<file path="config.mk">
export PLATFORM = ihp-sg13g2
export DESIGN_NAME = rotate_result_fifo_flat
export DESIGN_NICKNAME = d
export VERILOG_FILES = /design/src/rtl/rotate_result_fifo_pkg.sv /design/src/rtl/rotate_result_fifo_if.sv /design/src/rtl/rotate_result_fifo_regfile.sv /design/src/rtl/rotate_result_fifo.sv /design/src/flat_wrapper.sv
export SDC_FILE = /design/constraint.sdc
export NUM_CORES = 1
export LEC_CHECK = 0
export ABC_AREA = 0
export ABC_CLOCK_PERIOD_IN_PS = 1300
export BUFFER_PORTS_ARGS = -buffer_cell sg13g2_buf_2
export CAP_MARGIN = 20
export CORE_MARGIN = 22
export CORE_UTILIZATION = 55
export CTS_CLUSTER_SIZE = 6
export DETAILED_ROUTE_END_ITERATION = 7
export PLACE_DENSITY = 0.86
export SLEW_MARGIN = 20
export SYNTH_ARGS = -nofsm -noshare
export SYNTH_HDL_FRONTEND = slang
export SYNTH_SLANG_ARGS = --single-unit
export TNS_END_PERCENT = 5
</file>
<file path="constraint.sdc">
create_clock -name clk -period 1.3 [get_ports clk]
set_clock_uncertainty 0.15 [all_clocks]
set_input_delay 0.13 -clock clk [delete_from_list [all_inputs] [get_ports clk]]
set_output_delay 0.13 -clock clk [all_outputs]
set_load 0.02 [all_outputs]
</file>
<file path="src/rtl/rotate_result_fifo_pkg.sv">
// Shared sizing for the rotator result FIFO: default widths and pointer sizing.
package rotate_result_fifo_pkg;

   localparam int DATA_W_DEF = 8;
   localparam int DEPTH_DEF  = 4;
   localparam int PTR_W_DEF  = $clog2(DEPTH_DEF);

   function automatic int ptr_w(input int depth);
      return $clog2(depth);
   endfunction

endpackage

</file>
<file path="src/rtl/rotate_result_fifo_if.sv">
// Producer/consumer bundle around the rotator result FIFO.
interface rotate_result_fifo_if
   import rotate_result_fifo_pkg::*;
#(
   parameter int DATA_W = DATA_W_DEF,
   parameter int DEPTH  = DEPTH_DEF
) ();

   logic                      in_valid;
   logic [DATA_W-1:0]         in_data;
   logic                      in_lr;
   logic                      in_ready;
   logic                      out_valid;
   logic                      out_ready;
   logic [DATA_W-1:0]         out_data;
   logic                      out_lr;
   logic [ptr_w(DEPTH):0]     count;
   logic                      overflow;

   modport master (
      output in_valid, in_data, in_lr, out_ready,
      input  in_ready, out_valid, out_data, out_lr, count, overflow
   );

   modport slave (
      input  in_valid, in_data, in_lr, out_ready,
      output in_ready, out_valid, out_data, out_lr, count, overflow
   );

endinterface

</file>
<file path="src/rtl/rotate_result_fifo_regfile.sv">
// Entry storage: one synchronous write port, one asynchronous read port, no reset.
module rfifo_regfile
   import rotate_result_fifo_pkg::*;
#(
   parameter int DATA_W = DATA_W_DEF,
   parameter int DEPTH  = DEPTH_DEF,
   localparam int AW    = ptr_w(DEPTH)
) (
   input  logic              clk,
   input  logic              we,
   input  logic [AW-1:0]     waddr,
   input  logic [DATA_W:0]   wdata,
   input  logic [AW-1:0]     raddr,
   output logic [DATA_W:0]   rdata
);

   logic [DATA_W:0] mem [DEPTH];

   always_ff @(posedge clk) begin
      if (we) mem[waddr] <= wdata;
   end

   assign rdata = mem[raddr];

endmodule

</file>
<file path="src/rtl/rotate_result_fifo.sv">
// First-word-fall-through FIFO capturing rotator results with their direction tag.
module rotate_result_fifo
   import rotate_result_fifo_pkg::*;
#(
   parameter int DATA_W = DATA_W_DEF,
   parameter int DEPTH  = DEPTH_DEF
) (
   input  logic                  clk,
   input  logic                  reset,
   rotate_result_fifo_if.slave   bus
);

   localparam int AW = ptr_w(DEPTH);
   localparam logic [AW:0] CNT_FULL = (AW+1)'(DEPTH);

   logic [AW-1:0]   wr_ptr, rd_ptr;
   logic [AW:0]     count_q;
   logic            overflow_q;
   logic            push, pop, full, empty;
   logic [DATA_W:0] head;

   assign full  = (count_q == CNT_FULL);
   assign empty = (count_q == '0);

   // Handshake flags come only from registered occupancy, so out_ready never reaches in_ready.
   assign pop  = !empty && bus.out_ready;
   assign push = bus.in_valid && (!full || pop);

   rfifo_regfile #(.DATA_W(DATA_W), .DEPTH(DEPTH)) u_regfile (
      .clk   (clk),
      .we    (push),
      .waddr (wr_ptr),
      .wdata ({bus.in_lr, bus.in_data}),
      .raddr (rd_ptr),
      .rdata (head)
   );

   always_ff @(posedge clk) begin
      if (reset) begin
         wr_ptr     <= '0;
         rd_ptr     <= '0;
         count_q    <= '0;
         overflow_q <= 1'b0;
      end else begin
         if (push) wr_ptr <= wr_ptr + 1'b1;
         if (pop)  rd_ptr <= rd_ptr + 1'b1;
         if (push && !pop)      count_q <= count_q + 1'b1;
         else if (pop && !push) count_q <= count_q - 1'b1;
         if (bus.in_valid && !push) overflow_q <= 1'b1;
      end
   end

   assign bus.in_ready  = !full;
   assign bus.out_valid = !empty;
   // Stale storage is masked so an empty FIFO always presents zeros.
   assign bus.out_data  = empty ? '0   : head[DATA_W-1:0];
   assign bus.out_lr    = empty ? 1'b0 : head[DATA_W];
   assign bus.count     = count_q;
   assign bus.overflow  = overflow_q;

endmodule

</file>
<file path="src/flat_wrapper.sv">
// flat-port wrapper written by rule: the top's interface ports become plain ports
module rotate_result_fifo_flat import rotate_result_fifo_pkg::*;
#(
   parameter int DATA_W = DATA_W_DEF,
   parameter int DEPTH  = DEPTH_DEF
)
  (clk, reset, bus_in_valid, bus_in_data, bus_in_lr, bus_out_ready, bus_in_ready, bus_out_valid, bus_out_data, bus_out_lr, bus_count, bus_overflow);
  rotate_result_fifo_if #(.DATA_W(DATA_W), .DEPTH(DEPTH)) bus_i ();
  input  logic clk;
  input  logic reset;
  input wire logic [$bits(bus_i.in_valid)-1:0] bus_in_valid;
  input wire logic [$bits(bus_i.in_data)-1:0] bus_in_data;
  input wire logic [$bits(bus_i.in_lr)-1:0] bus_in_lr;
  input wire logic [$bits(bus_i.out_ready)-1:0] bus_out_ready;
  output wire logic [$bits(bus_i.in_ready)-1:0] bus_in_ready;
  output wire logic [$bits(bus_i.out_valid)-1:0] bus_out_valid;
  output wire logic [$bits(bus_i.out_data)-1:0] bus_out_data;
  output wire logic [$bits(bus_i.out_lr)-1:0] bus_out_lr;
  output wire logic [$bits(bus_i.count)-1:0] bus_count;
  output wire logic [$bits(bus_i.overflow)-1:0] bus_overflow;
  assign bus_i.in_valid = bus_in_valid;
  assign bus_i.in_data = bus_in_data;
  assign bus_i.in_lr = bus_in_lr;
  assign bus_i.out_ready = bus_out_ready;
  assign bus_in_ready = bus_i.in_ready;
  assign bus_out_valid = bus_i.out_valid;
  assign bus_out_data = bus_i.out_data;
  assign bus_out_lr = bus_i.out_lr;
  assign bus_count = bus_i.count;
  assign bus_overflow = bus_i.overflow;
  rotate_result_fifo #(.DATA_W(DATA_W), .DEPTH(DEPTH)) u_core (.clk(clk), .reset(reset), .bus(bus_i));
endmodule
</file>
Yosys cells after proc, flatten, opt, wreduce, memory -nomap -nowiden
Memories as Yosys holds them, arrays and structs flattened. A register that Yosys moved wholly into a read port is not among the register bits.
Cells that the tools add are included.
W data, S select, Z words.
{ "word_totals": {"reg_bits": 8, "ram_bits": 36, "memories": 1} }
{ "op_classes": {"reduce_logical": 12, "addsub": 4, "n_eq_ne": 1, "mux": 8} }
{ "memory_table": {"columns": ["name", "depth", "word_bits", "read_ports", "rd_clocked_by_memory_dff", "write_ports", "line_no", "text"], "rows": [
  ["u_core.u_regfile.mem", 4, 9, 1, 1, 1, "rotate_result_fifo_regfile.sv:17", "logic [DATA_W:0] mem [DEPTH];"]
]} }
{ "ops": {"columns": ["cell", "count"], "rows": [
  ["$mux W8", 1],
  ["$mux W3", 2],
  ["$logic_and A1 B1 Y1", 5],
  ["$add A2 B1 Y2 const B", 2],
  ["$logic_not A1 Y1", 4],
  ["$mux W2", 2],
  ["$add A3 B1 Y3 const B", 1],
  ["$eq A3 B3 Y1 const B", 1],
  ["$logic_not A3 Y1", 1],
  ["$mux W1", 3],
  ["$sub A3 B1 Y3 const B", 1],
  ["$reduce_bool A2 Y1", 1],
  ["$logic_or A1 B1 Y1", 1]
]} }

Logic depth before layout (Yosys ltp)
Gate-level depths: netlist of run 1.
{ "logic_depth": {"word_depth": 9, "ltp_mapped": 6, "ltp_nobuf": 4} }

Hierarchy
From an unflattened synthesis of run 1, not the netlist that was laid out.
{ "unflattened": {"hier_cells": 163, "area_unflattened_um2": 3966.3} }
{ "modules_own_cells": {"columns": ["mod", "instances", "cells_per_inst", "area_per_inst_um2", "seq_area_each_um2"], "rows": [
  ["rfifo_regfile", 1, 94, 2941.1, 1763.6],
  ["rotate_result_fifo", 1, 69, 1025.1, 391.9]
]} }

Least setup slack after synthesis of run 1
No wires, ideal clock.
{ "synth_path": {"path_type": "register to register", "from": "register u_core.count_q[0] (netlist: u_core.bus.count[0])", "to": "memory u_core.u_regfile.mem[0][0] (netlist bit)", "path_buffers": 2, "required_time_ps": 1028, "arrival_ps": 932, "setup_time_ps": 122, "period_less_slack_ps": 1204, "path_stages_with_launch": 7, "slack_ps": 96, "cell_sequence": "dfrbpq_1 > buf_8 > nand2b_1 > o21ai_1 > nor3_1 > buf_4 > mux2_1"} }
{ "synth_via": {"elab_chain_len": 7} }
{ "synth_rtl": {"columns": ["element", "line_no", "text"], "rows": [
  ["from (decl)", "rotate_result_fifo.sv:17", "logic [AW:0] count_q;"],
  ["from (signal assigned)", "rotate_result_fifo.sv:47", "if (push && !pop) count_q <= count_q + 1'b1;"],
  ["from (signal assigned)", "rotate_result_fifo.sv:48", "else if (pop && !push) count_q <= count_q - 1'b1;"],
  ["$logic_not A3 Y1", "rotate_result_fifo.sv:23", "assign empty = (count_q == '0);"],
  ["$logic_not A1 Y1", "rotate_result_fifo.sv:26", "assign pop = !empty && bus.out_ready;"],
  ["$logic_and A1 B1 Y1", "rotate_result_fifo.sv:26", null],
  ["$logic_or A1 B1 Y1 *", "rotate_result_fifo.sv:27", "assign push = bus.in_valid && (!full || pop);"],
  ["$logic_and A1 B1 Y1 *", "rotate_result_fifo.sv:27", null],
  ["$mux W1 *", "rotate_result_fifo_regfile.sv:20", "if (we) mem[waddr] <= wdata;"],
  ["$mux W1 (not written as such) *", "rotate_result_fifo_regfile.sv:20", null],
  ["to (decl)", "rotate_result_fifo_regfile.sv:17", null]
]} }
Every way passes the cells marked *; elsewhere a longest branch is shown, timed or not.

==> results of run 1 <==
sequential cells by signal (all words and copies together) (netlist names), named ones only:
name,cells
u_core.bus.count,3
u_core.bus.overflow,1
u_core.rd_ptr,2
u_core.u_regfile.mem,36
u_core.wr_ptr,2
power by group through the flow:
stage / sequential [µW] / combinational [µW] / clock (µW)
final: 2530 / 511 / 552
after global routing: 2560 / 556 / 618
after CTS: 2530 / 507 / 572
after detailed placement: 2560 / 484 / 0
after global placement: 2550 / 478 / 0
after floorplan: 2510 / 391 / 0
per-layer routing:
| metal | track usage | vias up | routed length [µm] |
|---|---|---|---|
| Metal1 | - | 761 | - |
| Metal2 | 0.139 | 586 | 3160 |
| Metal3 | 0.0809 | 20 | 2580 |
| Metal4 | 0 | 0 | 74 |
| Metal5 | 0 | - | 0 |
synthesized netlist by cell type, types with 2 or more instances:
library cell,count
a21oi_1,5
nor2b_1,3
xor2_1,3
nand2_1,3
dfrbpq_1,46
o21ai_1,3
and2_1,10
inv_1,3
nor2_1,7
mux2_1,36
buf_1,3
nand3_1,3
mux4_1,9
nor4_1,2
nand2b_1,3
buf_4,4
xnor2_1,2
nor3_1,3
worst max-delay path: stages (launching register included):
cell and delay (ps):
dfrbpq_2 200, buf_1 130, mux4_1 250, and2_1 80, buf_2 100
path summary, 6_finish.rpt:
path	to	slack, ps	cells past startpoint
worst max-delay path	bus_out_data[6]	40	4
worst min-delay path	flip-flop	70	4
worst max register to register	u_core.u_regfile.mem[0][6]$_DFFE_PP_	80	5
worst min register to register	u_core.bus.overflow$_SDFFE_PP0P_	140	2
cell families after synthesis:
family | after synthesis
other | 1
buffers and inverters | 12
flip-flops | 46
AO/OA/AOI/OAI | 9
multiplexers | 45
AND/OR/NAND/NOR | 39
XOR/XNOR | 5
per-stage QoR:
step                      worst slack (ps)  TNS (ps)  hold WS (ps)
after floorplan                       96.3         0           109
after global placement                 104         0           132
after detailed placement              82.8         0           133
final                                 37.6         0          67.8
after global routing                 -25.8      -125          70.0
after CTS                             7.43         0          61.6
cell type report:
class                      count  area (µm²)  share of cell area
sequential                    46        2260               0.466
clock buffer                   9         131              0.0270
timing repair buffer          55         581               0.120
multi-input combinational     98        1520               0.313
clock inverter                 2        10.9             0.00225
tie                           46         334              0.0689
inverter                       3        16.3             0.00337
placed cells by master (no fill, tap or decap):
| cell type | Yosys | layout |
|---|---|---|
| dlygate4sd3_1 | 0 | 10 |
| nor2_1 | 7 | 7 |
| xnor2_1 | 2 | 2 |
| o21ai_1 | 3 | 3 |
| mux4_1 | 9 | 9 |
| nor3_1 | 3 | 3 |
| nor2b_1 | 3 | 2 |
| dfrbpq_2 | 0 | 1 |
| and4_1 | 1 | 1 |
| mux2_1 | 36 | 36 |
| nand2_1 | 3 | 3 |
| dfrbpq_1 | 46 | 45 |
| and2_1 | 10 | 10 |
| buf_4 | 4 | 12 |
| buf_8 | 1 | 1 |
| a21oi_1 | 5 | 5 |
| a221oi_1 | 1 | 1 |
| and3_1 | 1 | 1 |
| nand3b_1 | 1 | 1 |
| buf_1 | 3 | 12 |
| or2_1 | 1 | 1 |
| xor2_1 | 3 | 3 |
| or3_2 | 0 | 1 |
| buf_2 | 1 | 29 |
| nor2b_2 | 0 | 1 |
| nor4_1 | 2 | 2 |
| inv_1 | 3 | 5 |
| nand2b_1 | 3 | 3 |
| tiehi | 1 | 46 |
| nand3_1 | 3 | 3 |
timing repair:
item                       CTS  global route
setup endpoints to repair    7            24
pin swaps                    0             1
hold buffers                10             0
gates resized for setup      2             3
setup buffers                0             3
hold endpoints to repair    41             0
==> results.txt, run 1 <==
The full die area is 16400 µm². The initial antenna violation count came out at 0. The count of final max-slew check failures came out at 0. TritonCTS built the clock tree.

The fraction of power spent switching nets is 0.165. After synthesis, the cell types taking the most area are dfrbpq_1 (58%), mux2_1 (17%), mux4_1 (8.8%). The post-place instance area came out at 4500 µm². The DRC violation count after routing is 0.

The clock sink total is 46. The final critical-path required period came out at 1260 ps. The root buffer cell is buf_4. The die width is 128 µm. The maximum ir drop on the vdd rail came out at 0.0120 V.

The tightest slew margin relative to the limit came out at 0.919. The clock transition at the registers of the reported paths came out at 40 ps. The internal power of the cells came out at 3000 µW. The fraction of the yosys area taken by sequential cells is 0.578. For this design the total switching power over the nets is 593 µW.

The number of hold violations in the final report was 0. Setup violations remaining at the end of the flow were counted as 0. The effective utilization at floorplan came out at 0.558. The post-DP HPWL is 4330 µm. The area overhead of the layout relative to synthesis came out at 24.2%. The count of fill cells added during filler insertion is 314. The flow ran to the end, and the final reports show no timing, DRC or antenna violations. The dominant register cell in the synthesized netlist is dfrbpq_1.

The number of distinct library cells after synthesis is 27. The peak fanout along the critical path came out at 2. Of the total power, the clock network draws 0.154. The number of H-tree levels is 3. Of the total power, combinational logic draws 0.142. The global-route wire length before repair came out at 9300 µm. For this run, the number of standard cells in the final layout without fillers is 259.

The remaining global-route overflow came out at 0. The final clock period utilization by the worst path came out at 0.971. The share of final-layout standard cells stronger than drive strength 1 is 0.174. The arrival time of the worst setup path came out at 980 ps. The maximum clock frequency came out at 0.792 GHz. During placement, the flow inserted port buffers numbering 27. The top cell type's share of synthesized area is 0.578.

TritonCTS created 9 clock buffers. The share of total power dissipated in sequential elements is 0.704. The hold path startpoint is bus_out_ready. After synthesis, the share of cell area in mux cells is 0.255. The first TritonRoute pass finished after 4 iterations. The total I/O pin count is 28. The largest net degree at the start of global routing came out at 9.

The number of violations reported at the end of detailed-routing iteration 0 is 67. Power spread over the standard cell area amounts to 741 nW/µm². The post-placement cell count came out at 235. STA classifies the critical path endpoint as an output pin. The number of global-route vias before repair came out at 1466. The count of maximum capacitance violations is 0. The net count of the finished layout is 272. The number of instances in the synthesized netlist is 157. The total routing usage reported by global routing is 0.0530.

In this run the critical register-to-register path is launched from u_core.bus.count[0]$_SDFFE_PP0P_. The flip-flop and latch count after synthesis is 46. The worst setup path is of the flip-flop to output pin kind. The final core utilization is 0.694. Summed over all layers, the routed wires come to 5810 µm.

After detailed routing, the average wire length per cell comes to 22.4 µm. The final design instance area without fill came out at 4840 µm². The number of antenna diodes in the final layout is 0. The synthesized-area fraction occupied by ao, oa, aoi and oai cells is 0.0223. The clock passes through at most 2 buffers. The later pin in the worst-skew pair is clocked with a latency of 230 ps. The via count normalized by instance count is 5.28. The initialized floorplan defines 22 standard-cell rows. The number of max-fanout violations in the final report was 0. After synthesis the cells add up to 3900 µm². The actual slew at the worst max-slew pin is 203 ps. For this floorplan the total number of well-tap instances is 0. STA classifies the critical path startpoint as a flip-flop. The final route contains 1367 vias.

For this run, the number of Yosys warnings is 1. The synthesized area per cell came out at 24.8 µm². After synthesis, the largest family of logic cells by area is multiplexers. Of all cell types, the one taking the most synthesized area is dfrbpq_1. The die is 128 µm tall.

The min-delay analysis places its worst path in the category primary input to flip-flop. The leakage power figure came out at 0.164 µW. After floorplanning, the core was sized to cover 6990 µm².

The final total power came out at 3590 µW. The endpoint required time on the critical path is 1020 ps. The xor and xnor fraction of the mapped netlist area is 0.0186. The final weighted congestion in routability-driven placement came out at 0.487. Setup repair after global routing could not meet its margin everywhere. The post-synthesis share of cell area spent on and, or, nand and nor gates is 0.0912. Once detail routing completed, the nets flagged for antenna violations numbered 0.
No activity file was read; power rests on OpenSTA's default activity.
==> run 2: changes to the inputs <==
--- a/config.mk
+++ b/config.mk
@@ -13,7 +13,7 @@
 export CORE_UTILIZATION = 55
 export CTS_CLUSTER_SIZE = 6
 export DETAILED_ROUTE_END_ITERATION = 7
-export PLACE_DENSITY = 0.86
+export PLACE_DENSITY = 0.76
 export SLEW_MARGIN = 20
 export SYNTH_ARGS = -nofsm -noshare
 export SYNTH_HDL_FRONTEND = slang
==> run 2 against run 1 <==
- final cell count is 1.9% higher
- clock power about the same
- global-route usage rose by 0.45 points
- register-to-register slack hardly changed
- clock-buffer cell count is the same
- sequential share of layout area fell by 1.1 points
- total power increased by 1.5%
- largest cell class unchanged
==> results.txt, run 2 (synthesis gave the netlist of run 1 again) <==
The number of H-tree levels came out at 3 (unchanged). The final design instance area without fill is 4970 µm² (+2.5%). The global routing usage on Metal4 is 0 (unchanged).

The detailed-routing iteration count for the pre-antenna-repair pass came to 4 (unchanged). The final weighted congestion in routability-driven placement came out at 0.482 (-0.95%). Tracing the worst setup path back leads to its startpoint at u_core.bus.count[1]$_SDFFE_PP0P_. The area overhead of the layout relative to synthesis is 27.3%. The number of max-fanout violations in the final report was 0 (unchanged). The global-route wire length before repair came out at 9970 µm (+7.2%).

The maximum ir drop on the vdd rail came out at 0.00615 V (-49%). The cell depth of the worst flop-to-flop path was 5 (unchanged). The worst register-to-register path begins at u_core.bus.count[1]$_SDFFE_PP0P_. The flow ran to the end, and the final reports show no timing, DRC or antenna violations. The die width came to 128 µm (unchanged). The clock sink total is 46 (unchanged). The average wire length per cell after detail routing came out at 24.1 µm (+7.4%). The internal power of the cells came out at 3030 µW (+0.98%). The final sum of negative setup slack was 0 ps (unchanged). The power density relative to cell area came to 733 nW/µm² (-1.1%). The remaining global-route overflow came out at 0 (unchanged). The die span in y is 128 µm (unchanged). The total wirelength of the detailed-routed design came to 6360 µm (+9.5%). The proportion of power drawn by combinational gates is 0.152 (+0.010). The layer flagged by global routing as most heavily used is Metal2. The total I/O pin count came to 28 (unchanged).

The final critical-path required period is 1240 ps (-21.4 ps). The sequential power share was 0.697 (-0.007). The endpoint required time on the critical path is 1020 ps (about the same). The well-tap cell count is 0 (unchanged). The initial antenna violation count is 0 (unchanged). Leaving out fill and tap cells, the most frequent cell in the layout is tiehi. The final setup violation count is 0 (unchanged).

The post-DP HPWL came to 5030 µm (+16%). The tightest slew margin relative to the limit came to 0.915 (-0.00414). The largest net degree at the start of global routing came to 9 (unchanged). The number of flip-flops in the largest register came out at 36 (unchanged). The library cells used most frequently in the layout, excluding fill and tap cells, are tiehi (46), dfrbpq_1 (44), mux2_1 (36), buf_2 (29), buf_1 (13). The via count normalized by instance count came to 5.48 (+3.8%). The clock share of power is 0.151 (-0.003). The insertion delay of the later-clocked pin in the worst-skew pair was 230 ps (about the same). The core footprint was 6990 µm² (unchanged). The DRC violation count after routing is 0 (unchanged). The full die area came out at 16400 µm² (unchanged). The global routing usage on Metal2 came out at 0.162 (+0.0228). The CTS buffer count came out at 9 (unchanged).

The length of routed wiring on Metal2 is 3780 µm (+20%). The switching component of the power came out at 616 µW (+3.9%). The total routing usage reported by global routing is 0.0575 (+0.00450).

The row count came out at 22 (unchanged). The actual slew at the worst max-slew pin is 213 ps (+10.4 ps). The number of violations reported at the end of detailed-routing iteration 0 came out at 106 (+58%). The count of final max-slew check failures came out at 0 (unchanged).

The count of maximum capacitance violations came out at 0 (unchanged). The number of buffer cells added on primary ports came out at 27 (unchanged). The final clock period utilization by the worst path came out at 0.955 (-0.0164). The Metal3 demand-to-capacity share in global routing came out at 0.0796 (-0.00132). The post-place instance area was 4520 µm² (+0.44%). The Metal3 wirelength from detailed routing came out at 2480 µm (-3.9%). The total via count after detailed routing is 1447 (+5.9%). The remaining number of nets flagged by the antenna check after routing came to 0 (unchanged).

The count of fill cells added during filler insertion is 301 (-4.1%). The register-to-register setup slack is 90 ps (about the same). The min-delay analysis places its worst path in the category primary input to flip-flop. The arrival time of the worst setup path is 960 ps (-20 ps).

The timing endpoint of the critical path is bus_out_data[7]. The leakage power figure is 0.162 µW (-1.6%). Setup repair after global routing could not meet its margin everywhere. The capturing element type of the critical path is an output pin. The worst setup path is of the flip-flop to output pin kind. The largest buffer count on any clock path came to 2 (unchanged). The fraction of power spent switching nets came out at 0.169 (+0.00400). The peak fanout along the critical path is 8 (+6). TritonCTS built the clock tree. The number of antenna repair diodes came out at 0 (unchanged). The cell sitting at the root of the clock tree is a buf_4. The post-route worst hold slack is 61.8 ps (-5.99 ps).

The final core utilization came out at 0.711 (+0.0177). The net count of the finished layout came out at 277 (+1.8%). The share of final-layout standard cells stronger than drive strength 1 was 0.193 (+0.0194). The number of hold violations in the final report was 0 (unchanged). STA classifies the critical path startpoint as a flip-flop. The reg-to-reg endpoint is u_core.u_regfile.mem[0][8]$_DFFE_PP_. The number of global-route vias before repair came out at 1549 (+5.7%). The amount of wire on Metal4 after detailed routing is 105 µm (+42%). The clock transition at the registers of the reported paths is 50 ps (about the same). The effective utilization at floorplan came to 0.558 (unchanged). The maximum clock frequency was 0.806 GHz (+1.7%). More flip-flops sit in one register than any other, and that register is u_core.u_regfile.mem.
run 2: cell types whose count changed in the layout (fill, tap and decap cells not counted), sizes merged:
| cell | previous run | this run |
|---|---|---|
| buf | 54 | 59 |
run 2: worst min-delay path by stage:
stage / to / depth (start not counted) / start
5_1_grt: u_core.bus.count[0]$_SDFFE_PP0P_ / 4 / bus_out_ready
2_1_floorplan: u_core.u_regfile.mem[0][0]$_DFFE_PP_ / 1 / bus_in_data[0]
3_5_place_dp: u_core.bus.count[0]$_SDFFE_PP0P_ / 2 / reset
4_1_cts: u_core.rd_ptr[1]$_SDFFE_PP0P_ / 4 / bus_out_ready
6_report: u_core.rd_ptr[1]$_SDFFE_PP0P_ / 4 / bus_out_ready
3_3_place_gp: u_core.bus.overflow$_SDFFE_PP0P_ / 2 / u_core.bus.overflow$_SDFFE_PP0P_
run 2: critical path, cell delays in order (launching register included):
cell and delay [ps]:
dfrbpq_2 200, buf_8 80, or3_2 190, buf_8 100, and2_1 80, buf_8 80
run 2: area by class of cell:
cell class / count / area (µm²) / area share
multi-input combinational: 98 / 1520 / 0.306
tie: 46 / 334 / 0.0672
inverter: 3 / 16.3 / 0.00329
clock inverter: 2 / 10.9 / 0.00219
timing repair buffer: 60 / 700 / 0.141
sequential: 46 / 2260 / 0.454
clock buffer: 9 / 131 / 0.0263
run 2: what timing repair did:
action / CTS / global route
setup buffers: 4 / 3
endpoints found under the setup margin: 10 / 12
pin swaps: 1 / 1
hold endpoints to repair: 40 / 0
hold buffers: 10 / 0
gates cloned: 0 / 0
resized for setup: 4 / 9
run 2: per-layer routing:
metal / up-vias / share of wire
Metal1: 776 / -
Metal3: 26 / 0.39
Metal4: 0 / 0.017
Metal5: - / 0
Metal2: 645 / 0.59
run 2: metrics by stage:
stage          std cells  setup WS [ps]  power (µW)
2_1_floorplan        202           96.3        2900
3_3_place_gp         236            101        3030
3_5_place_dp         236           50.7        3070
4_1_cts              261           9.40        3650
5_1_grt              264          -22.9        3780
6_report             264           59.0        3640
run 2: power by group through the flow:
| stage | Sequential (µW) | Combinational (µW) | Clock, µW |
|---|---|---|---|
| 3_5_place_dp | 2570 | 497 | 0 |
| 2_1_floorplan | 2510 | 391 | 0 |
| 3_3_place_gp | 2550 | 477 | 0 |
| 4_1_cts | 2550 | 534 | 569 |
| 6_report | 2540 | 553 | 550 |
| 5_1_grt | 2570 | 597 | 617 |
==> run 3: changes to the inputs <==
--- a/config.mk
+++ b/config.mk
@@ -9,11 +9,13 @@
 export ABC_CLOCK_PERIOD_IN_PS = 1300
 export BUFFER_PORTS_ARGS = -buffer_cell sg13g2_buf_2
 export CAP_MARGIN = 20
+export CELL_PAD_IN_SITES_DETAIL_PLACEMENT = 0
+export CELL_PAD_IN_SITES_GLOBAL_PLACEMENT = 1
 export CORE_MARGIN = 22
-export CORE_UTILIZATION = 55
+export CORE_UTILIZATION = 49
 export CTS_CLUSTER_SIZE = 6
 export DETAILED_ROUTE_END_ITERATION = 7
-export PLACE_DENSITY = 0.76
+export PLACE_DENSITY = 0.79
 export SLEW_MARGIN = 20
 export SYNTH_ARGS = -nofsm -noshare
 export SYNTH_HDL_FRONTEND = slang
==> run 3 against run 2 <==
- sequential power is essentially flat
- critical path type unchanged
- die area up 8.0%
- critical endpoint is now bus_out_data[4]
- first-iteration DRC count decreased by 23%
- register-to-register slack better by 20 ps
==> results.txt, run 3 (synthesis gave the netlist of run 1 again) <==
The CTS tree is done. The total wirelength of the detailed-routed design is 6430 µm (+1.1%). The arrival time of the worst setup path is 970 ps (about the same). The largest net degree at the start of global routing came to 9 (unchanged).

The power density relative to cell area came to 740 nW/µm² (+0.89%). The CTS buffer count is 9 (unchanged). The run finished with clean final reports.

The kind of start point of the critical path is a flip-flop. The number of H-tree levels is 3 (unchanged). The worst min-delay path category is primary input to flip-flop. The average wire length per cell after detail routing came out at 24.8 µm (+3.0%).

The remaining global-route overflow is 0 (unchanged). The Metal3 wirelength from detailed routing is 2650 µm (+7.1%). The largest stage delay on the critical path is 230 ps (+30 ps). STA classifies the critical path endpoint as an output pin. The area overhead of the layout relative to synthesis is 25.6%. The detailed-routing iteration count for the pre-antenna-repair pass came out at 4 (unchanged). The well-tap cell count came out at 0 (unchanged). The final clock period utilization by the worst path is 0.963 (+0.00821). The number of gates on the worst path with buffers counted is 4 (-1). The number of buffer cells added on primary ports is 27 (unchanged). The global-route wire length before repair came out at 10300 µm (+3.5%).

The initial antenna violation count came out at 0 (unchanged). The number of hold violations in the final report came out at 0 (unchanged). The final weighted congestion in routability-driven placement was 0.479 (-0.68%). Counting flops per register, the top entry is u_core.u_regfile.mem. The final sum of negative setup slack came out at 0 ps (unchanged). The cell with the largest stage delay on the worst path is dfrbpq_2.

The clock sink total came out at 46 (unchanged). The root buffer cell is buf_4. The maximum clock frequency came out at 0.799 GHz (-0.85%). The post-place instance area is 4500 µm² (-0.36%). The insertion delay of the later-clocked pin in the worst-skew pair came out at 230 ps (about the same). The number of flip-flops in the largest register was 36 (unchanged). The top cell types in the final layout, fill and taps aside, are tiehi (46), dfrbpq_1 (43), mux2_1 (36), buf_2 (25), buf_1 (14).

The tightest slew margin relative to the limit came out at 0.909 (-0.00616). Walking the worst path, the cells encountered are buf_16, mux4_1, and2_1, buf_2. The die width came to 133 µm (+3.9%). The effective utilization at floorplan came out at 0.505 (-0.0532). The cell count of the worst hold path is 4 (unchanged). The die span in y came out at 133 µm (+3.9%).

The full die area is 17700 µm² (+8.0%). The largest buffer count on any clock path was 2 (unchanged). The DRC violation count after routing came out at 0 (unchanged). The row count came out at 23 (+4.5%).

The via count normalized by instance count came out at 5.36 (-2.2%). In this design, the largest share of critical-path delay is due to flip-flops. The cell depth of the worst flop-to-flop path is 5 (unchanged). The maximum ir drop on the vdd rail was 0.00574 V (-6.6%).

The number of violations reported at the end of detailed-routing iteration 0 was 82 (-23%). The total routing usage reported by global routing came to 0.0540 (-0.00354). The length of routed wiring on Metal2 is 3680 µm (-2.6%). The number of antenna repair diodes is 0 (unchanged). The share of final-layout standard cells stronger than drive strength 1 is 0.170 (-0.0233). Setup repair after global routing could not meet its margin everywhere.

The leakage power figure is 0.203 µW (+25%). The final core utilization is 0.635 (-0.0764). The peak fanout along the critical path is 8 (unchanged). The library cell used most frequently in the layout, excluding fill and tap cells, is tiehi. The count of final max-slew check failures is 0 (unchanged). The net count of the finished layout came out at 272 (-1.8%). The amount of wire on Metal4 after detailed routing came out at 97 µm (-7.6%). The total I/O pin count is 28 (unchanged).

The final critical-path required period is 1250 ps (+10.7 ps). The final setup violation count is 0 (unchanged). The post-DP HPWL is 4930 µm (-2.1%). The number of global-route vias before repair came out at 1570 (+1.4%). The clock transition at the registers of the reported paths is 50 ps (about the same). The count of maximum capacitance violations came to 0 (unchanged). The actual slew at the worst max-slew pin is 228 ps (+15.4 ps). The final design instance area without fill came out at 4900 µm² (-1.4%). The worst setup path is of the flip-flop to output pin kind. The remaining number of nets flagged by the antenna check after routing is 0 (unchanged).

The total via count after detailed routing came out at 1389 (-4.0%). The core footprint came out at 7720 µm² (+11%). The count of buffer and inverter cells on the critical path came out at 2 (-1). The number of max-fanout violations in the final report came to 0 (unchanged). The endpoint required time on the critical path is 1020 ps (about the same).
-- run 3: final timing paths --
path | slack, ps | end | startpoint
max reg2reg | 110 | u_core.u_regfile.mem[2][1]$_DFFE_PP_ | u_core.bus.count[0]$_SDFFE_PP0P_
min reg2reg | 150 | u_core.bus.overflow$_SDFFE_PP0P_ | u_core.bus.overflow$_SDFFE_PP0P_
max | 50 | bus_out_data[4] | flip-flop
min | 60 | u_core.rd_ptr[1]$_SDFFE_PP0P_ | bus_out_ready
-- run 3: timing repair --
| item | 4_1_cts | 5_1_grt |
|---|---|---|
| endpoints found under the hold margin | 41 | 0 |
| endpoints found under the setup margin | 5 | 16 |
| gates cloned | 0 | 0 |
| pin swaps | 0 | 1 |
| resized for setup | 2 | 8 |
| setup buffers | 0 | 2 |
| hold buffers | 10 | 0 |
-- run 3: worst min-delay path: stages --
cell     delay, ps
buf_2          100
nand3_1         60
xor2_1          70
nor2_1          40
-- run 3: final cells by class --
cell class	instances	area, µm²
inverters	3	16.3
multi-input cells	98	1510
fillers	393	2820
tie cells	46	334
clock inverters	2	10.9
clock buffers	9	131
repair buffers	55	637
flip-flops and latches	46	2260
-- run 3: metal layers --
metal	global-route usage	share of wire
Metal5	0	0
Metal4	0	0.015
Metal3	0.0812	0.41
Metal2	0.142	0.57
-- run 3: through the flow --
| stage | setup slack (ps) | cells | power, µW | hold WS, ps |
|---|---|---|---|---|
| global route | -15.1 | 259 | 3780 | 82.7 |
| detailed placement | 27.4 | 236 | 3060 | 139 |
| global placement | 58.6 | 236 | 3030 | 130 |
| finish | 48.3 | 259 | 3630 | 61.5 |
| floorplan | 96.3 | 202 | 2900 | 109 |
| CTS | 0.969 | 257 | 3630 | 52.5 |
-- run 3: report_power, final --
| group | internal, µW | switching [µW] | total (µW) |
|---|---|---|---|
| clock | 259 | 296 | 555 |
| sequential | 2400 | 127 | 2530 |
| combinational | 353 | 187 | 540 |
| total | 3020 | 610 | 3630 |
